**config.mk**
```make
export PLATFORM = asap7
export DESIGN_NAME = exception_sequencer
export DESIGN_NICKNAME = d
export VERILOG_FILES = /design/src/rtl/exc_pkg.sv /design/src/rtl/exc_prio_enc.sv /design/src/rtl/exception_sequencer.sv
export SDC_FILE = /design/constraint.sdc
export NUM_CORES = 1
export LEC_CHECK = 0
export ABC_AREA = 1
export BUFFER_PORTS_ARGS = -buffer_cell BUFx4_ASAP7_75t_R
export CORE_UTILIZATION = 36
export CORNER = TC
export CTS_CLUSTER_SIZE = 25
export DETAILED_ROUTE_END_ITERATION = 6
export SETUP_SLACK_MARGIN = 5.0
export SLEW_MARGIN = 20
export SYNTH_ARGS = -nofsm -noshare
export SYNTH_HDL_FRONTEND = slang
export SYNTH_SLANG_ARGS = --single-unit
```
**constraint.sdc**
```tcl
# times in ps, capacitances in fF
create_clock -name clk -period 295 [get_ports clk]
set_input_delay 73.75 -clock clk [delete_from_list [all_inputs] [get_ports clk]]
set_output_delay 73.75 -clock clk [all_outputs]
set_load 1 [all_outputs]
```
**src/rtl/exc_pkg.sv**
```systemverilog
// Shared encodings for the exception sequencer: processor modes, exception
// codes, vector/LR offsets, pending-bit layout and FSM states.
package exc_pkg;

    localparam logic [4:0] MODE_USR = 5'b10000;
    localparam logic [4:0] MODE_FIQ = 5'b10001;
    localparam logic [4:0] MODE_IRQ = 5'b10010;
    localparam logic [4:0] MODE_SVC = 5'b10011;
    localparam logic [4:0] MODE_ABT = 5'b10111;
    localparam logic [4:0] MODE_UND = 5'b11011;
    localparam logic [4:0] MODE_SYS = 5'b11111;

    localparam logic [2:0] EXC_NONE = 3'd0;
    localparam logic [2:0] EXC_UND  = 3'd1;
    localparam logic [2:0] EXC_SVC  = 3'd2;
    localparam logic [2:0] EXC_PABT = 3'd3;
    localparam logic [2:0] EXC_DABT = 3'd4;
    localparam logic [2:0] EXC_ERET = 3'd5;
    localparam logic [2:0] EXC_IRQ  = 3'd6;
    localparam logic [2:0] EXC_FIQ  = 3'd7;

    localparam logic [7:0] VEC_UND  = 8'h04;
    localparam logic [7:0] VEC_SVC  = 8'h08;
    localparam logic [7:0] VEC_PABT = 8'h0C;
    localparam logic [7:0] VEC_DABT = 8'h10;
    localparam logic [7:0] VEC_IRQ  = 8'h18;
    localparam logic [7:0] VEC_FIQ  = 8'h1C;

    localparam logic [3:0] LR_OFF_STD  = 4'd4;
    localparam logic [3:0] LR_OFF_DABT = 4'd8;

    // Only the pulse-type requests own a pending bit; irq/fiq are levels.
    localparam int PEND_W = 5;
    localparam int P_UND  = 0;
    localparam int P_SVC  = 1;
    localparam int P_PABT = 2;
    localparam int P_DABT = 3;
    localparam int P_ERET = 4;

    typedef enum logic [2:0] {
        S_IDLE     = 3'd0,
        S_SEL      = 3'd1,
        S_SAVE     = 3'd2,
        S_SWMODE   = 3'd3,
        S_WRLR     = 3'd4,
        S_WRPC     = 3'd5,
        S_RET_CPSR = 3'd6,
        S_RET_PC   = 3'd7
    } state_e;

    function automatic logic [PEND_W-1:0] pend_mask(input logic [2:0] code);
        logic [PEND_W-1:0] m;
        case (code)
            EXC_UND:  m = 5'b00001;
            EXC_SVC:  m = 5'b00010;
            EXC_PABT: m = 5'b00100;
            EXC_DABT: m = 5'b01000;
            EXC_ERET: m = 5'b10000;
            default:  m = 5'b00000;
        endcase
        return m;
    endfunction

    function automatic logic is_unbanked_mode(input logic [4:0] m);
        return (m == MODE_USR) || (m == MODE_SYS);
    endfunction

endpackage

```
**src/rtl/exc_prio_enc.sv**
```systemverilog
// Combinational priority encoder: picks the winning exception and looks up
// its target mode, vector offset and LR adjustment.
module exc_prio_enc
    import exc_pkg::*;
(
    input  logic [PEND_W-1:0] pend_i,
    input  logic              irq_i,
    input  logic              fiq_i,
    input  logic              i_mask_i,
    input  logic              f_mask_i,
    output logic              valid_o,
    output logic [2:0]        code_o,
    output logic [4:0]        mode_o,
    output logic [7:0]        vec_o,
    output logic [3:0]        lr_off_o
);

    logic fiq_eff_s;
    logic irq_eff_s;

    assign fiq_eff_s = fiq_i & ~f_mask_i;
    assign irq_eff_s = irq_i & ~i_mask_i;

    // Fixed priority: dabt > fiq > irq > pabt > und > svc > eret
    always_comb begin
        valid_o  = 1'b1;
        code_o   = EXC_NONE;
        mode_o   = MODE_USR;
        vec_o    = 8'h00;
        lr_off_o = 4'd0;
        if (pend_i[P_DABT]) begin
            code_o   = EXC_DABT;
            mode_o   = MODE_ABT;
            vec_o    = VEC_DABT;
            lr_off_o = LR_OFF_DABT;
        end else if (fiq_eff_s) begin
            code_o   = EXC_FIQ;
            mode_o   = MODE_FIQ;
            vec_o    = VEC_FIQ;
            lr_off_o = LR_OFF_STD;
        end else if (irq_eff_s) begin
            code_o   = EXC_IRQ;
            mode_o   = MODE_IRQ;
            vec_o    = VEC_IRQ;
            lr_off_o = LR_OFF_STD;
        end else if (pend_i[P_PABT]) begin
            code_o   = EXC_PABT;
            mode_o   = MODE_ABT;
            vec_o    = VEC_PABT;
            lr_off_o = LR_OFF_STD;
        end else if (pend_i[P_UND]) begin
            code_o   = EXC_UND;
            mode_o   = MODE_UND;
            vec_o    = VEC_UND;
            lr_off_o = LR_OFF_STD;
        end else if (pend_i[P_SVC]) begin
            code_o   = EXC_SVC;
            mode_o   = MODE_SVC;
            vec_o    = VEC_SVC;
            lr_off_o = LR_OFF_STD;
        end else if (pend_i[P_ERET]) begin
            code_o   = EXC_ERET;
        end else begin
            valid_o  = 1'b0;
        end
    end

endmodule

```
**src/rtl/exception_sequencer.sv**
```systemverilog
// Exception entry/return sequencer: owns every mode-switch write to the banked
// register file and walks SPSR save, mode switch, LR write and vector load.
module exception_sequencer
    import exc_pkg::*;
#(
    parameter int                DATA_W      = 32,
    parameter logic [DATA_W-1:0] VECTOR_BASE = 32'h0000_0000
) (
    input  logic              clk,
    input  logic              rst,
    input  logic              req_und,
    input  logic              req_svc,
    input  logic              req_pabt,
    input  logic              req_dabt,
    input  logic              irq,
    input  logic              fiq,
    input  logic              eret,
    input  logic              boundary,
    input  logic [DATA_W-1:0] cur_pc,
    input  logic [DATA_W-1:0] cpsr,
    input  logic [DATA_W-1:0] spsr_rd,
    input  logic [DATA_W-1:0] lr_rd,
    output logic              hold,
    output logic [4:0]        mode_ovr,
    output logic              mode_ovr_en,
    output logic [3:0]        w_addr,
    output logic [DATA_W-1:0] w_data,
    output logic              write_reg,
    output logic              write_pc,
    output logic [DATA_W-1:0] pc_data,
    output logic              spsr_we,
    output logic [DATA_W-1:0] spsr_wd,
    output logic              cpsr_we,
    output logic [DATA_W-1:0] cpsr_wd,
    output logic              exc_taken,
    output logic [2:0]        exc_code
);

    state_e              state_q;
    logic [PEND_W-1:0]   pend_q;
    logic [PEND_W-1:0]   pend_d;
    logic [PEND_W-1:0]   clr_s;

    logic [2:0]          code_q;
    logic [4:0]          mode_q;
    logic [7:0]          vec_q;
    logic [3:0]          lr_off_q;
    logic [DATA_W-1:0]   pc_q;
    logic [DATA_W-1:0]   cpsr_old_q;
    logic [DATA_W-1:0]   lr_cap_q;

    logic                win_valid_s;
    logic [2:0]          win_code_s;
    logic [4:0]          win_mode_s;
    logic [7:0]          win_vec_s;
    logic [3:0]          win_lr_off_s;
    logic [DATA_W-1:0]   cpsr_sw_s;
    logic [DATA_W-1:0]   lr_val_s;
    logic [DATA_W-1:0]   vec_addr_s;

    exc_prio_enc u_prio (
        .pend_i   (pend_q),
        .irq_i    (irq),
        .fiq_i    (fiq),
        .i_mask_i (cpsr[7]),
        .f_mask_i (cpsr[6]),
        .valid_o  (win_valid_s),
        .code_o   (win_code_s),
        .mode_o   (win_mode_s),
        .vec_o    (win_vec_s),
        .lr_off_o (win_lr_off_s)
    );

    // Pending bits: a new pulse always sets, only SEL clears the consumed bit
    always_comb begin
        clr_s = {PEND_W{1'b0}};
        if (state_q == S_SEL) begin
            clr_s = pend_mask(win_code_s);
        end else begin
            clr_s = {PEND_W{1'b0}};
        end
        pend_d = (pend_q & ~clr_s) | {eret, req_dabt, req_pabt, req_svc, req_und};
    end

    // New CPSR for the mode switch: target mode, IRQ masked, FIQ masked on fiq only
    always_comb begin
        cpsr_sw_s      = cpsr_old_q;
        cpsr_sw_s[4:0] = mode_q;
        cpsr_sw_s[7]   = 1'b1;
        if (code_q == EXC_FIQ) begin
            cpsr_sw_s[6] = 1'b1;
        end else begin
            cpsr_sw_s[6] = cpsr_old_q[6];
        end
    end

    assign lr_val_s   = pc_q + {{(DATA_W-4){1'b0}}, lr_off_q};
    assign vec_addr_s = VECTOR_BASE + {{(DATA_W-8){1'b0}}, vec_q};

    // Pending request register
    always_ff @(posedge clk) begin
        if (rst) begin
            pend_q <= {PEND_W{1'b0}};
        end else begin
            pend_q <= pend_d;
        end
    end

    // Sequencer FSM; every output is registered and defaults low each cycle
    always_ff @(posedge clk) begin
        if (rst) begin
            state_q     <= S_IDLE;
            hold        <= 1'b0;
            mode_ovr    <= 5'd0;
            mode_ovr_en <= 1'b0;
            w_addr      <= 4'd0;
            w_data      <= {DATA_W{1'b0}};
            write_reg   <= 1'b0;
            write_pc    <= 1'b0;
            pc_data     <= {DATA_W{1'b0}};
            spsr_we     <= 1'b0;
            spsr_wd     <= {DATA_W{1'b0}};
            cpsr_we     <= 1'b0;
            cpsr_wd     <= {DATA_W{1'b0}};
            exc_taken   <= 1'b0;
            exc_code    <= 3'd0;
            code_q      <= EXC_NONE;
            mode_q      <= 5'd0;
            vec_q       <= 8'h00;
            lr_off_q    <= 4'd0;
            pc_q        <= {DATA_W{1'b0}};
            cpsr_old_q  <= {DATA_W{1'b0}};
            lr_cap_q    <= {DATA_W{1'b0}};
        end else begin
            mode_ovr    <= 5'd0;
            mode_ovr_en <= 1'b0;
            w_addr      <= 4'd0;
            w_data      <= {DATA_W{1'b0}};
            write_reg   <= 1'b0;
            write_pc    <= 1'b0;
            pc_data     <= {DATA_W{1'b0}};
            spsr_we     <= 1'b0;
            spsr_wd     <= {DATA_W{1'b0}};
            cpsr_we     <= 1'b0;
            cpsr_wd     <= {DATA_W{1'b0}};
            exc_taken   <= 1'b0;
            exc_code    <= 3'd0;
            case (state_q)
                S_IDLE: begin
                    if (win_valid_s && boundary) begin
                        state_q <= S_SEL;
                        hold    <= 1'b1;
                    end else begin
                        hold    <= 1'b0;
                    end
                end
                S_SEL: begin
                    // A level request may vanish between IDLE and SEL
                    if (!win_valid_s) begin
                        state_q <= S_IDLE;
                        hold    <= 1'b0;
                    end else if (win_code_s == EXC_ERET) begin
                        if (is_unbanked_mode(cpsr[4:0])) begin
                            state_q   <= S_IDLE;
                            hold      <= 1'b0;
                            exc_taken <= 1'b1;
                            exc_code  <= EXC_ERET;
                        end else begin
                            state_q  <= S_RET_CPSR;
                            cpsr_we  <= 1'b1;
                            cpsr_wd  <= spsr_rd;
                            lr_cap_q <= lr_rd;
                        end
                    end else begin
                        state_q     <= S_SAVE;
                        code_q      <= win_code_s;
                        mode_q      <= win_mode_s;
                        vec_q       <= win_vec_s;
                        lr_off_q    <= win_lr_off_s;
                        pc_q        <= cur_pc;
                        cpsr_old_q  <= cpsr;
                        spsr_we     <= 1'b1;
                        spsr_wd     <= cpsr;
                        mode_ovr    <= win_mode_s;
                        mode_ovr_en <= 1'b1;
                    end
                end
                S_SAVE: begin
                    state_q <= S_SWMODE;
                    cpsr_we <= 1'b1;
                    cpsr_wd <= cpsr_sw_s;
                end
                S_SWMODE: begin
                    state_q     <= S_WRLR;
                    write_reg   <= 1'b1;
                    w_addr      <= 4'd14;
                    w_data      <= lr_val_s;
                    mode_ovr    <= mode_q;
                    mode_ovr_en <= 1'b1;
                end
                S_WRLR: begin
                    state_q   <= S_WRPC;
                    write_pc  <= 1'b1;
                    pc_data   <= vec_addr_s;
                    exc_taken <= 1'b1;
                    exc_code  <= code_q;
                end
                S_WRPC: begin
                    state_q <= S_IDLE;
                    hold    <= 1'b0;
                end
                S_RET_CPSR: begin
                    state_q   <= S_RET_PC;
                    write_pc  <= 1'b1;
                    pc_data   <= lr_cap_q;
                    exc_taken <= 1'b1;
                    exc_code  <= EXC_ERET;
                end
                S_RET_PC: begin
                    state_q <= S_IDLE;
                    hold    <= 1'b0;
                end
                default: begin
                    state_q <= S_IDLE;
                    hold    <= 1'b0;
                end
            endcase
        end
    end

endmodule

```
# Yosys cells after proc, flatten, opt, wreduce, memory -nomap -nowiden
# Cells that the tools add are included.
dict set report totals {
  latch_bits 0
  memories 0
  mem_bits_ro 0
  out_inout_bits 147
  register_bits 271
  inputBits 138
  ramBits 0
}
dict set report op_classes {
  magnitude_cmp 0
  add_sub_neg 1
  muxes 71
  bitwise 12
  n_div 0
  n_shift 0
  multipliers 0
  eq_ne 18
  reduce_logical 12
}
# op count
set op_table {}
lappend op_table {{$pmux W32 S2} 2}
lappend op_table {{$mux W32} 3}
lappend op_table {{$mux W3} 15}
lappend op_table {{$mux W5} 8}
lappend op_table {{$mux W8} 5}
lappend op_table {{$add A32 B4 Y32} 1}
lappend op_table {{$mux W4} 7}
lappend op_table {{$pmux W5 S5} 1}
lappend op_table {{$mux W1} 22}
lappend op_table {{$eq A3 B3 Y1 const B} 7}
lappend op_table {{$pmux W3 S7} 1}
lappend op_table {{$eq A3 B2 Y1 const B} 4}
lappend op_table {{$eq A5 B5 Y1 const B} 2}
lappend op_table {{$pmux W5 S2} 1}
lappend op_table {{$pmux W3 S3} 1}
lappend op_table {{$reduce_or A2 Y1} 4}
lappend op_table {{$not A1 Y1} 7}
lappend op_table {{$eq A3 B1 Y1 const B} 2}
lappend op_table {{$ne A3 B2 Y1 const B} 2}
lappend op_table {{$pmux W1 S2} 3}
lappend op_table {{$reduce_and A3 Y1} 2}
lappend op_table {{$and A5 B5 Y5} 1}
lappend op_table {{$not A5 Y5} 1}
lappend op_table {{$or A5 B5 Y5} 1}
lappend op_table {{10 further kinds} 11}

# Depth between registers and ports, before layout
# Gate-level depths: netlist (run 1).
dict set report logic_depth {
  ltp_word 13
  ltp_mapped 12
}

# Cells and area by module
# Synthesis (run 1) repeated with hierarchy kept, for this count alone.
dict set report unflattened {
  hier_cells 1160
  hier_area_um2 151.428
}
# module n_inst area_each_um2 cells_per_inst
set by_module_without_submodules {}
lappend by_module_without_submodules {exception_sequencer 1 147.754 1116}
lappend by_module_without_submodules {exc_prio_enc 1 3.674 44}

# Worst setup path before layout (run 1)
# Ideal clock, no wire load.
dict set report synth_timing {
  path_kind {register to register}
  startpoint {register lr_off_q[2]}
  endpoint {register w_data[25]}
  arrival_ps 321.4
  synth_period_minus_slack_ps 338.8
  path_buffers 0
  stages_incl_launch_ff 10
  setup_ps 17.4
  path_slack_ps -43.8
  path_cell_list {DFFHQNx1 -> NOR2x1 -> FAx1 -> NOR2x1 -> AND4x1 -> NAND2x1 -> NOR2x1 -> NAND2x1 -> AND2x2 -> OA21x2}
}
dict set report synth_between {
  elab_chain_cells 1
}
# element line
set synth_lines {}
lappend synth_lines {{start, declared} exception_sequencer.sv:47} ;# logic [3:0] lr_off_q;
lappend synth_lines {{start signal, assigned} exception_sequencer.sv:179} ;# lr_off_q <= win_lr_off_s;
lappend synth_lines {{$add A32 B4 Y32} exception_sequencer.sv:97} ;# assign lr_val_s = pc_q + {{(DATA_W-4){1'b0}}, lr_off_q};
lappend synth_lines {{end signal, assigned} exception_sequencer.sv:117} ;# w_data <= {DATA_W{1'b0}};
lappend synth_lines {{end signal, assigned} exception_sequencer.sv:138} ;# w_data <= {DATA_W{1'b0}};
lappend synth_lines {{end signal, assigned} exception_sequencer.sv:197} ;# w_data <= lr_val_s;
lappend synth_lines {{end, declared} exception_sequencer.sv:27} ;# output logic [DATA_W-1:0] w_data,
# No other way between the ends.
# A chain may end at the register's enable or synchronous reset.

# Worst setup path in the final report (run 1)
dict set report layout_timing {
  startpoint {register pend_q[2]}
  endpoint {register cpsr_old_q[19]}
}
dict set report layout_between {
  elab_chain_cells 7
  elab_cells_between_ends 11
  classes_between {eq/ne (1); mux (8); bitwise (1); reduce/logical (1)}
}
# element line
set layout_lines {}
lappend layout_lines {{start, declared} exception_sequencer.sv:40} ;# logic [PEND_W-1:0] pend_q;
lappend layout_lines {{start signal, assigned} exception_sequencer.sv:103} ;# pend_q <= {PEND_W{1'b0}};
lappend layout_lines {{start signal, assigned} exception_sequencer.sv:105} ;# pend_q <= pend_d;
lappend layout_lines {{$mux W3} exc_prio_enc.sv:46} ;# end else if (pend_i[P_PABT]) begin
lappend layout_lines {{$mux W3} exc_prio_enc.sv:41} ;# end else if (irq_eff_s) begin
lappend layout_lines {{$mux W3} exc_prio_enc.sv:36} ;# end else if (fiq_eff_s) begin
lappend layout_lines {{$mux W3} exc_prio_enc.sv:31} ;# if (pend_i[P_DABT]) begin
lappend layout_lines {{$eq A3 B3 Y1} exception_sequencer.sv:162} ;# end else if (win_code_s == EXC_ERET) begin
lappend layout_lines {{$not A1 Y1 (no line)} --}
lappend layout_lines {{$reduce_and A3 Y1 (no line) *} --}
lappend layout_lines {{end signal, assigned} exception_sequencer.sv:132} ;# cpsr_old_q <= {DATA_W{1'b0}};
lappend layout_lines {{end signal, assigned} exception_sequencer.sv:181} ;# cpsr_old_q <= cpsr;
lappend layout_lines {{end, declared} exception_sequencer.sv:49} ;# logic [DATA_W-1:0] cpsr_old_q;
# Mark *: on every way between the ends. The rest lies on a longest branch, timed or not.

==> reports/metrics.csv, run 1 <==
stage,metric,value,unit
run_status,outcome,"finished, violations left",
run_status,failing checks,negative setup slack,
route,via count,10800,
clock_network,clock root buffer,BUFx4,
yosys,Synth Instances,1121,
yosys,post-synth top area cell,DFFHQNx1,
clock_network,Clock Path Buffers,3,
floorplanning,Die Y,22.2,microns
clock_network,worst skew pair latency,103,ps
global_route,vias in the first global route,10500,
min_path,Hold Crit Class,in -> reg,
sta,Tcrit/Tclk final,103,%
yosys,Yosys Warn Count,1,
sta,FMAX,3.28,GHz
route,1st-pass router iterations,4,
final_layout,Final Net Count,1759,
flow_run,Max Cap Violations,0,
critical_path,crit path kind,reg -> reg,
yosys,#FFs+latches synth,253,
critical_path,Critical Path AT,389,ps
route,Post-Route WL,3500,microns
final_layout,# fillers,1953,
yosys,register area share after synthesis,50.5,%
yosys,top_reg_cell synth,DFFHQNx1,
sta,Slew headroom,68.3,%
sta,worst slew pin tran,102,ps
critical_path,Critical Path Start Type,register,
power_and_ir_drop,PD cells,11500,nW/um^2
yosys,share of the synthesized area in the top cell type,50.5,%
critical_path,crit path cell chain,NAND2x1 -> BUFx3 -> NAND2x1 -> AOI21x1 -> NOR2x2 -> OAI21x1 -> BUFx6f -> NAND2x2 -> BUFx12f -> OAI22x1,
route,Iter 0 DRT Violations,137,
yosys,most common cell in the netlist,INVx1,
clock_network,Worst-path clk slew,16,ps
power_and_ir_drop,leak pwr,218,nW
sta,setup TNS,-188,ps
yosys,"Cell Area, Synth",146,sq um
critical_path,CP required,379,ps
route,post-DR vias/cell,6.02,
yosys,"top cells by area, synth","DFFHQNx1, INVx1, AOI21x1",
final_layout,ant diodes,0,
place,RePlAce Congestion,0.554,
critical_path,crit path buf inv count,3,
sta,skew final,8.20,ps
global_route,largest net degree at the start of global routing,37,
sta,Max Slew Vio Count,0,
critical_path,Worst setup EP type,register,
floorplanning,IO Count,285,
final_layout,"Area growth, synth to finish",42.3,%
sta,post-route minimum period,305,ps
power_and_ir_drop,VDD IR max,0.00388,V
power_and_ir_drop,Clk pwr share,32.3,%
final_layout,share of layout cells above drive strength 1,42.9,%
clock_network,Num CTS Buffers,31,
clock_network,clock sink count,253,
route,Detail Route Antenna Nets,0,
power_and_ir_drop,share of power burned in registers,48.0,%
place,IO Port Bufs,283,
critical_path,"most used cell, CP",NAND2x1,
route,Routed wire per std cell,1.96,microns
yosys,Post-synth top cells,"INVx1, DFFHQNx1, AOI21x1",
floorplanning,Starting Density,36.4,%
critical_path,Worst Path Max Fanout,21,
route,# DRC,0,
critical_path,Slowest cell on crit path,DFFHQNx1,
sta,Setup-failing EPs final,54,
sta,Final WS setup,-10.1,ps
yosys,library cells used by synthesis,34,
sta,RSZ-0062 raised after global routing,yes,
clock_network,CTS tree,built,
power_and_ir_drop,internal power,1.77,mW
clock_network,H-tree levels,1,
critical_path,CP peak stage delay,55,ps
yosys,Post-Syn Nets,1260,
yosys,Post-synth ARST share,0,%
sta,Hold WS,14.2,ps
floorplanning,die width,22.2,microns
floorplanning,row count,74,
power_and_ir_drop,Switching Share,26.3,%
floorplanning,die area,491,sq um
global_route,first-pass GRT wire length,5300,microns
sta,Final Hold Viols,0,
global_route,GRT Util Overall,8.40,%
power_and_ir_drop,NetSw,0.631,mW
place,Post-DP HPWL,2540,microns
power_and_ir_drop,Gate power share,19.7,%
yosys,syn avg cell area,0.130,sq um
global_route,"Remaining Overflow, GRT",0,
critical_path,Crit path max-delay family,buffers and inverters,
floorplanning,Core ar.,401,sq um
[metal layers]
| metal | wire length [microns] | up-vias | global-route usage [%] |
|---|---|---|---|
| M5 | 178 | 2 | 2.71 |
| M3 | 1600 | 553 | 16.5 |
| M2 | 1390 | 5550 | 18.9 |
| M7 | 0 | - | 0 |
| M6 | 0 | 0 | 0 |
| M1 | - | 4452 | - |
| M4 | 326 | 201 | 3.05 |
[cells by family after synthesis]
kind of cell	after synthesis	share of synthesized area [%]
other	1	0.0299
flip-flops	253	50.5
buffers and inverters	366	13.0
AO/OA/AOI/OAI	234	19.5
XOR/XNOR	3	0.329
AND/OR/NAND/NOR	263	16.5
adder cells (fa/ha/maj)	1	0.140
[metrics by stage]
stage | utilization, % | std cells | setup WS, ps | instance area (sq um) | power [mW]
2_1_floorplan | - | 1121 | -20.9 | 147 | 1.45
3_3_place_gp | 45.6 | 1576 | -54.2 | 183 | 1.59
3_5_place_dp | 45.6 | 1576 | -55.2 | 183 | 1.59
4_1_cts | 50.3 | 1762 | -5.17 | 202 | 2.39
5_1_grt | 51.8 | 1786 | -19.0 | 208 | 2.48
6_report | 51.8 | 1786 | -10.1 | 208 | 2.40
[registers in the layout, indices dropped and copies added (netlist names), 2 cells and up]
register	count
mode_ovr	5
pc_data	32
state_q	3
spsr_wd	32
cpsr_wd	32
code_q	3
pc_q	32
mode_q	5
vec_q	2
w_data	32
pend_q	5
lr_off_q	2
exc_code	3
lr_cap_q	32
cpsr_old_q	26
[timing repair]
| item | 4_1_cts | 5_1_grt |
|---|---|---|
| resized for setup | 32 | 69 |
| endpoints found under the setup margin | 129 | 153 |
| setup buffers | 6 | 16 |
| pin swaps | 39 | 30 |
| cloned | 2 | 5 |
| hold buffers | 127 | 3 |
| hold endpoints to repair | 152 | 3 |
[cells in the final DEF, fill, tap and decap left out, types with 2 or more instances in the layout]
cell / n
AND2x2: 44
AND3x1: 51
AND4x1: 5
AO21x1: 14
AO32x1: 2
AOI21x1: 86
BUFx12f: 22
BUFx2: 144
BUFx3: 73
BUFx4: 287
BUFx4f: 7
BUFx6f: 14
BUFx8: 29
DFFHQNx1: 253
INVx1: 292
INVx2: 8
INVx3: 2
INVx8: 2
NAND2x1: 38
NAND2x2: 38
NAND3x1: 4
NOR2x1: 31
NOR2x2: 5
NOR3x1: 2
OA211x2: 2
OA21x2: 14
OAI21x1: 49
OAI22x1: 65
OR2x2: 4
OR3x1: 11
OR4x1: 28
XOR2x2: 3
[worst min-delay path, stage by stage]
cell     delay [ps]
BUFx2            15
BUFx4            25
INVx1             9
OAI22x1           8
[power by group through the flow]
stage / Sequential, mW / Clock [mW] / Combinational (mW)
global route: 1.15 / 0.827 / 0.497
global placement: 1.19 / 0 / 0.401
floorplan: 1.18 / 0 / 0.266
detailed placement: 1.19 / 0 / 0.403
CTS: 1.15 / 0.789 / 0.446
finish: 1.15 / 0.776 / 0.474
[cell type report]
cell class,instances,area (sq um),area share [%]
clock buffers,51,7.01,3.37
repair buffers,527,53.4,25.7
multi-input cells,501,55.8,26.8
inverters,305,13.8,6.63
flip-flops and latches,253,73.8,35.5
tie cells,1,0.0437,0.0210
well taps,148,4.32,2.07
[path summary, 6_finish.rpt]
check        cells after the start        endpoint  slack (ps)      start
min reg2reg                      1     mode_ovr[4]          50  mode_q[4]
min                              4  cpsr_old_q[11]          14   cpsr[11]
max                             10  cpsr_old_q[19]         -10  pend_q[2]
max reg2reg                     10  cpsr_old_q[19]         -10  pend_q[2]
Power figures use the tool's default switching activity.
==> inputs of run 2 (changes only) <==
--- a/config.mk
+++ b/config.mk
@@ -12,6 +12,7 @@
 export CTS_CLUSTER_SIZE = 25
 export DETAILED_ROUTE_END_ITERATION = 6
 export SETUP_SLACK_MARGIN = 5.0
+export SKIP_LAST_GASP = 1
 export SLEW_MARGIN = 20
 export SYNTH_ARGS = -nofsm -noshare
 export SYNTH_HDL_FRONTEND = slang
==> run 2 against run 1 <==
- the flow still finishes with violations (negative setup slack)
- largest power group unchanged
- final cell count stayed put
- maximum frequency up 0.25%
- critical path depth increased by 1
- critical endpoint is now cpsr_old_q[23]
- sequential share of layout area is 0.14 points higher
- global-route usage unchanged
- first-iteration DRC count is 20% higher
- clock power hardly changed
- non-clock buffer count decreased by 1
- cell area decreased by 0.39%
==> reports/metrics.csv, run 2 (synthesis gave the netlist of run 1 again) <==
stage,metric,value,unit,change
run_status,outcome,"finished, violations left",,unchanged
run_status,failing checks,negative setup slack,,unchanged
sta,skew final,8.17,ps,was 8.20 ps
place,RePlAce Congestion,0.554,,unchanged
route,Detail Route Antenna Nets,0,,unchanged
route,Iter 0 DRT Violations,165,,was 137
final_layout,"commonest non-fill, non-tap cells in the layout","INVx1, BUFx4, DFFHQNx1",,unchanged
sta,Max Slew Vio Count,0,,unchanged
place,IO Port Bufs,283,,unchanged
critical_path,crit path kind,reg -> reg,,unchanged
sta,Setup-failing EPs final,83,,was 54
sta,RSZ-0062 raised after global routing,yes,,unchanged
clock_network,clock sink count,253,,unchanged
power_and_ir_drop,VDD IR max,0.00388,V,about the same
power_and_ir_drop,Final Total Pwr,2.40,mW,about the same
floorplanning,Core ar.,401,sq um,unchanged
route,M4 wire length,322,microns,was 326 microns
floorplanning,Die Y,22.2,microns,unchanged
route,M3 Wirelength,1610,microns,was 1600 microns
final_layout,"Area growth, synth to finish",41.8,%,was 42.3%
final_layout,Final Net Count,1759,,unchanged
global_route,first-pass GRT wire length,5300,microns,about the same
route,# DRC,0,,unchanged
critical_path,Critical Path Start Type,register,,unchanged
route,M2 wire length,1410,microns,was 1390 microns
floorplanning,die width,22.2,microns,unchanged
critical_path,Worst Path Max Fanout,6,,was 21
critical_path,CP required,380,ps,was 379 ps
floorplanning,IO Count,285,,unchanged
floorplanning,die area,491,sq um,unchanged
clock_network,H-tree levels,1,,unchanged
critical_path,Slowest cell on crit path,DFFHQNx1,,unchanged
place,DP Worst Slack,-55.2,ps,unchanged
critical_path,Crit path max-delay family,buffers and inverters,,unchanged
place,Post-DP HPWL,2540,microns,unchanged
global_route,largest net degree at the start of global routing,37,,unchanged
critical_path,CP peak stage delay,55,ps,about the same
clock_network,clock root buffer,BUFx4,,unchanged
final_layout,ant diodes,0,,unchanged
min_path,Hold Crit Class,in -> reg,,unchanged
power_and_ir_drop,leak pwr,215,nW,was 218 nW
floorplanning,row count,74,,unchanged
route,post-DR vias/cell,6.02,,about the same
route,Routed wire per std cell,1.97,microns,was 1.96 microns
final_layout,share of layout cells above drive strength 1,42.7,%,was 42.9%
critical_path,Worst setup EP type,register,,unchanged
sta,Final WS setup,-9.30,ps,was -10.1 ps
place,placed cell areas,183,sq um,unchanged
sta,FMAX,3.29,GHz,was 3.28 GHz
sta,setup TNS,-344,ps,was -188 ps
critical_path,crit path buf inv count,4,,was 3
global_route,GRT Util Overall,8.40,%,unchanged
global_route,vias in the first global route,10500,,about the same
critical_path,Critical Path AT,389,ps,about the same
sta,post-route minimum period,304,ps,was 305 ps
critical_path,crit path cell chain,NAND2x1 -> BUFx3 -> NAND2x1 -> AOI21x1 -> NOR2x1 -> OAI21x1 -> BUFx6f -> NAND2x2 -> BUFx3 -> BUFx12f -> OAI22x1,,was NAND2x1 -> BUFx3 -> NAND2x1 -> AOI21x1 -> NOR2x2 -> OAI21x1 -> BUFx6f -> NAND2x2 -> BUFx12f -> OAI22x1
final_layout,"commonest non-fill, non-tap cell in the layout",INVx1,,unchanged
global_route,"Remaining Overflow, GRT",0,,unchanged
power_and_ir_drop,PD cells,11600,nW/um^2,was 11500 nW/um^2
route,Post-Route WL,3530,microns,was 3500 microns
clock_network,Clock Path Buffers,3,,unchanged
sta,Final Hold Viols,0,,unchanged
sta,worst slew pin tran,100,ps,was 102 ps
sta,Slew headroom,68.6,%,was 68.3%
final_layout,Final Cell Area,207,sq um,was 208 sq um
route,via count,10800,,about the same
final_layout,# fillers,1963,,was 1953
floorplanning,Starting Density,36.4,%,unchanged
flow_run,Max Cap Violations,0,,unchanged
sta,Tcrit/Tclk final,103,%,about the same
clock_network,Worst-path clk slew,16,ps,about the same
clock_network,Num CTS Buffers,31,,unchanged
clock_network,CTS tree,built,,unchanged
critical_path,flop2flop setup slack,-9,ps,was -10 ps
route,1st-pass router iterations,4,,unchanged
clock_network,worst skew pair latency,103,ps,about the same
## run 2: cell count changes in the layout (fill, tap and decap cells not counted), sizes merged
cell | before | now
BUF | 578 | 577
INV | 305 | 306
## run 2: final cells by class
class,instances,area [sq um],share of cell area (%)
sequential,253,73.8,35.6
clock buffer,51,7.01,3.38
inverter,305,13.8,6.64
timing repair inverter,1,0.0875,0.0422
timing repair buffer,526,52.6,25.4
tap,148,4.32,2.08
multi-input combinational,501,55.7,26.9
tie,1,0.0437,0.0211
## run 2: worst reg2reg max path, stage delays in order, from the launching register on
cell	delay, ps
DFFHQNx1	55
NAND2x1	23
BUFx3	21
NAND2x1	9
AOI21x1	15
NOR2x1	23
OAI21x1	28
BUFx6f	24
NAND2x2	18
BUFx3	31
BUFx12f	19
OAI22x1	19
## run 2: path summary, 6_finish.rpt
kind | to | start | cells past startpoint
worst max-delay path | cpsr_old_q[23] | pend_q[2] | 11
worst min-delay path | cpsr_old_q[8] | cpsr[8] | 4
worst max register to register | cpsr_old_q[23] | pend_q[2] | 11
worst min register to register | mode_ovr[4] | mode_q[4] | 1
## run 2: layer usage
layer	global-route usage, %	vias to the layer above
M1	-	4452
M2	18.9	5553
M3	16.5	540
M4	3.05	208
M5	2.71	2
M6	0	0
M7	0	-
## run 2: repair_timing
action                                  4_1_cts  5_1_grt
pin swaps                                     8       19
gates cloned                                  2       10
endpoints found under the hold margin       152        3
endpoints found under the setup margin      129      153
gates resized for setup                      31       63
hold buffers                                127        3
setup buffers                                 6       11
## run 2: stage by stage
stage,utilization [%],hold WS (ps),cells
after global placement,45.6,52.2,1576
after floorplan,-,50.6,1121
after detailed placement,45.6,52.2,1576
after global routing,51.6,5.08,1786
after CTS,50.2,0.0701,1762
final,51.6,14.1,1786
## run 2: power breakdown
part / internal, mW / total (mW) / switching, mW
sequential: 1.11 / 1.15 / 0.0375
combinational: 0.227 / 0.472 / 0.245
clock: 0.428 / 0.777 / 0.349
total: 1.77 / 2.40 / 0.631
==> inputs of run 3 (changes only) <==
--- a/config.mk
+++ b/config.mk
@@ -9,11 +9,14 @@
 export BUFFER_PORTS_ARGS = -buffer_cell BUFx4_ASAP7_75t_R
 export CORE_UTILIZATION = 36
 export CORNER = TC
-export CTS_CLUSTER_SIZE = 25
+export CTS_BUF_LIST = BUFx4_ASAP7_75t_R BUFx8_ASAP7_75t_R BUFx16f_ASAP7_75t_R
+export CTS_CLUSTER_SIZE = 16
 export DETAILED_ROUTE_END_ITERATION = 6
 export SETUP_SLACK_MARGIN = 5.0
 export SKIP_LAST_GASP = 1
 export SLEW_MARGIN = 20
 export SYNTH_ARGS = -nofsm -noshare
 export SYNTH_HDL_FRONTEND = slang
+export SYNTH_HIERARCHICAL = 1
+export SYNTH_MINIMUM_KEEP_SIZE = 0
 export SYNTH_SLANG_ARGS = --single-unit
==> run 3 against run 2 <==
- the flow still finishes with violations (negative setup slack)
- area after synthesis is 3.6% higher
- die area grew 3.2%
- sequential cell count up 8
- first-iteration DRC count rose by 16%
- cell area increased by 0.55%
- sequential share of layout area grew 0.92 points
- combinational power hardly changed
- critical path depth is the same
- synthesized cell count increased by 3.5%
- global-route usage is 0.16 points lower
- critical path type unchanged
- largest cell class unchanged
==> reports/metrics.csv, run 3 <==
stage,metric,value,unit,change
clock_network,clock sink count,261,,was 253
floorplanning,Core ar.,414,sq um,was 401 sq um
yosys,library cells used by synthesis,39,,was 34
final_layout,"commonest non-fill, non-tap cells in the layout","BUFx4, INVx1, DFFHQNx1",,"was INVx1, BUFx4, DFFHQNx1"
min_path,Hold Crit Class,in -> reg,,unchanged
yosys,Post-synth ARST share,0,%,unchanged
global_route,GRT Util Overall,8.24,%,was 8.40%
route,M3 Wirelength,1600,microns,was 1610 microns
yosys,register area share after synthesis,50.3,%,was 50.5%
yosys,#FFs+latches synth,261,,was 253
critical_path,CP required,381,ps,was 380 ps
route,post-DR vias/cell,6.09,,was 6.02
route,# DRC,0,,unchanged
floorplanning,die area,507,sq um,was 491 sq um
route,Post-Route WL,3520,microns,was 3530 microns
sta,Final Hold Viols,0,,unchanged
power_and_ir_drop,leak pwr,211,nW,was 215 nW
route,1st-pass router iterations,2,,was 4
route,via count,11000,,was 10800
floorplanning,Starting Density,36.5,%,was 36.4%
sta,Tcrit/Tclk final,108,%,was 103%
critical_path,Worst Path Max Fanout,11,,was 6
critical_path,crit path cell chain,INVx2 -> AOI21x1 -> AND2x4 -> OAI21x1 -> AND3x4 -> AND3x4 -> AND2x4 -> INVx5 -> BUFx6f -> OAI21x1 -> AOI21x1,,was NAND2x1 -> BUFx3 -> NAND2x1 -> AOI21x1 -> NOR2x1 -> OAI21x1 -> BUFx6f -> NAND2x2 -> BUFx3 -> BUFx12f -> OAI22x1
yosys,Synth Instances,1160,,was 1121
critical_path,Critical Path Start Type,register,,unchanged
place,IO Port Bufs,283,,unchanged
route,Detail Route Antenna Nets,0,,unchanged
critical_path,Worst setup EP type,register,,unchanged
power_and_ir_drop,PD cells,12000,nW/um^2,was 11600 nW/um^2
min_path,HP Start,boundary,,was cpsr[8]
sta,post-route minimum period,317,ps,was 304 ps
sta,setup TNS,-2341,ps,was -344 ps
power_and_ir_drop,Gate power share,18.9,%,was 19.7%
sta,FMAX,3.15,GHz,was 3.29 GHz
route,M2 wire length,1410,microns,about the same
critical_path,Slowest cell on crit path,DFFHQNx1,,unchanged
critical_path,reg2reg end,lr_cap_q[9],,was cpsr_old_q[23]
yosys,top_reg_cell synth,DFFHQNx1,,unchanged
floorplanning,die width,22.5,microns,was 22.2 microns
floorplanning,Die Y,22.5,microns,was 22.2 microns
place,RePlAce Congestion,0.556,,was 0.554
critical_path,Crit Reg-Reg Startpoint,pend_q[3],,was pend_q[2]
power_and_ir_drop,Clk pwr share,33.8,%,was 32.3%
critical_path,R2R cell count,11,,unchanged
clock_network,Clock Path Buffers,3,,unchanged
final_layout,"Area growth, synth to finish",37.6,%,was 41.8%
final_layout,fin cells,1804,,was 1786
clock_network,Num CTS Buffers,31,,unchanged
sta,Setup-failing EPs final,149,,was 83
clock_network,clock root buffer,BUFx4,,unchanged
final_layout,Final Net Count,1773,,was 1759
yosys,post-synth top area cell,DFFHQNx1,,unchanged
min_path,hold path depth,3,,was 4
yosys,Post-synth top cells,"INVx1, DFFHQNx1, AND3x1",,"was INVx1, DFFHQNx1, AOI21x1"
flow_run,Max Cap Violations,0,,unchanged
run_status,failing checks,negative setup slack,,unchanged
final_layout,post-layout util,50.3,%,was 51.6%
global_route,first-pass GRT wire length,5440,microns,was 5300 microns
sta,RSZ-0062 raised after global routing,yes,,unchanged
route,Iter 0 DRT Violations,191,,was 165
yosys,"Cell Area, Synth",151,sq um,was 146 sq um
final_layout,ant diodes,0,,unchanged
sta,worst slew pin tran,107,ps,was 100 ps
final_layout,share of layout cells above drive strength 1,39.2,%,was 42.7%
yosys,syn avg cell area,0.131,sq um,was 0.130 sq um
sta,Final WS setup,-22.3,ps,was -9.30 ps
critical_path,Critical Path AT,404,ps,was 389 ps
route,M4 wire length,337,microns,was 322 microns
yosys,Yosys Warn Count,33,,was 1
place,placed insts,1607,,was 1576
power_and_ir_drop,share of power burned in registers,47.3,%,was 48.0%
final_layout,Final Cell Area,208,sq um,was 207 sq um
power_and_ir_drop,internal power,1.87,mW,was 1.77 mW
global_route,"Remaining Overflow, GRT",0,,unchanged
final_layout,"commonest non-fill, non-tap cell in the layout",BUFx4,,was INVx1
floorplanning,row count,75,,was 74
power_and_ir_drop,VDD IR max,0.00387,V,was 0.00388 V
power_and_ir_drop,Switching Share,25.3,%,was 26.3%
critical_path,CP peak stage delay,54,ps,was 55 ps
run_status,outcome,"finished, violations left",,unchanged
clock_network,Worst-path clk slew,17,ps,was 16 ps
sta,skew final,7.69,ps,was 8.17 ps
critical_path,crit path kind,reg -> reg,,unchanged
floorplanning,IO Count,285,,unchanged
route,Routed wire per std cell,1.95,microns,was 1.97 microns
place,Post-DP HPWL,2610,microns,was 2540 microns
sta,Slew headroom,66.6,%,was 68.6%
route,DR top layer,M5,,
yosys,"top cells by area, synth","DFFHQNx1, INVx1, AND3x1",,"was DFFHQNx1, INVx1, AOI21x1"
critical_path,flop2flop setup slack,-22,ps,was -9 ps
sta,Hold WS,13.4,ps,was 14.1 ps
yosys,most common cell in the netlist,INVx1,,unchanged
clock_network,H-tree levels,1,,unchanged
clock_network,CTS tree,built,,unchanged
place,placed cell areas,187,sq um,was 183 sq um
global_route,vias in the first global route,10700,,was 10500
yosys,share of the synthesized area in the top cell type,50.3,%,was 50.5%
global_route,largest net degree at the start of global routing,57,,was 37
sta,Max Slew Vio Count,0,,unchanged
power_and_ir_drop,NetSw,0.633,mW,was 0.631 mW
clock_network,worst skew pair latency,104,ps,was 103 ps
min_path,worst hold endpoint,state_q[0],,was cpsr_old_q[8]
==> run 3: worst max-delay path by stage <==
stage              start            to
2_1_floorplan    cpsr[7]  lr_cap_q[10]
3_3_place_gp     cpsr[7]   cpsr_wd[10]
3_5_place_dp     cpsr[7]   cpsr_wd[15]
4_1_cts        pend_q[3]   cpsr_wd[15]
5_1_grt        pend_q[3]   cpsr_wd[10]
6_report       pend_q[3]   lr_cap_q[9]
==> run 3: final cells by class <==
| cell class | count | area, sq um |
|---|---|---|
| Fill cell | 2044 | 206 |
| Clock buffer | 51 | 7.68 |
| Tap cell | 150 | 4.37 |
| Timing Repair Buffer | 506 | 49.3 |
| Inverter | 303 | 13.6 |
| Sequential cell | 261 | 76.1 |
| Tie cell | 9 | 0.394 |
| Clock inverter | 2 | 0.131 |
| Multi-Input combinational cell | 522 | 56.8 |
==> run 3: power groups by stage <==
stage	registers, mW	clock network [mW]	logic (mW)
global placement	1.22	0	0.417
detailed placement	1.22	0	0.419
floorplan	1.22	0	0.294
global route	1.19	0.902	0.498
finish	1.19	0.847	0.473
CTS	1.19	0.865	0.466
==> run 3: per-layer routing <==
layer / vias to the layer above / GRT usage (%)
M6: 0 / 0
M7: - / 0
M2: 5697 / 18.6
M5: 0 / 2.70
M4: 185 / 3.06
M1: 4580 / -
M3: 529 / 16.0
==> run 3: cells by family after synthesis <==
kind of cell / Yosys count / synth area share [%]
buf+inv: 374 / 13.4
compound gates: 264 / 19.8
flops: 261 / 50.3
simple gates: 251 / 15.7
xor+xnor: 6 / 0.655
other cells: 3 / 0.0867
fa+ha+maj: 1 / 0.135
==> run 3: critical path: cells and delay by family, from the launching register on <==
family / cells / cell delay [ps]
AND/OR/NAND/NOR: 4 / 107
AO/OA/AOI/OAI: 4 / 74
buffers and inverters: 3 / 59
flip-flops: 1 / 54
==> run 3: per-stage QoR <==
step                      setup slack [ps]  power (mW)
final                                -22.3        2.51
after global placement               -59.4        1.64
after global routing                 -29.9        2.59
after CTS                            -19.0        2.52
after floorplan                      -31.1        1.51
after detailed placement             -67.2        1.64
==> run 3: timing repair <==
action,4_1_cts,5_1_grt
hold buffers,132,0
hold endpoints to repair,132,0
pin swaps,6,9
gates resized for setup,24,23
endpoints found under the setup margin,182,187
gates cloned,0,2
setup buffers,5,5
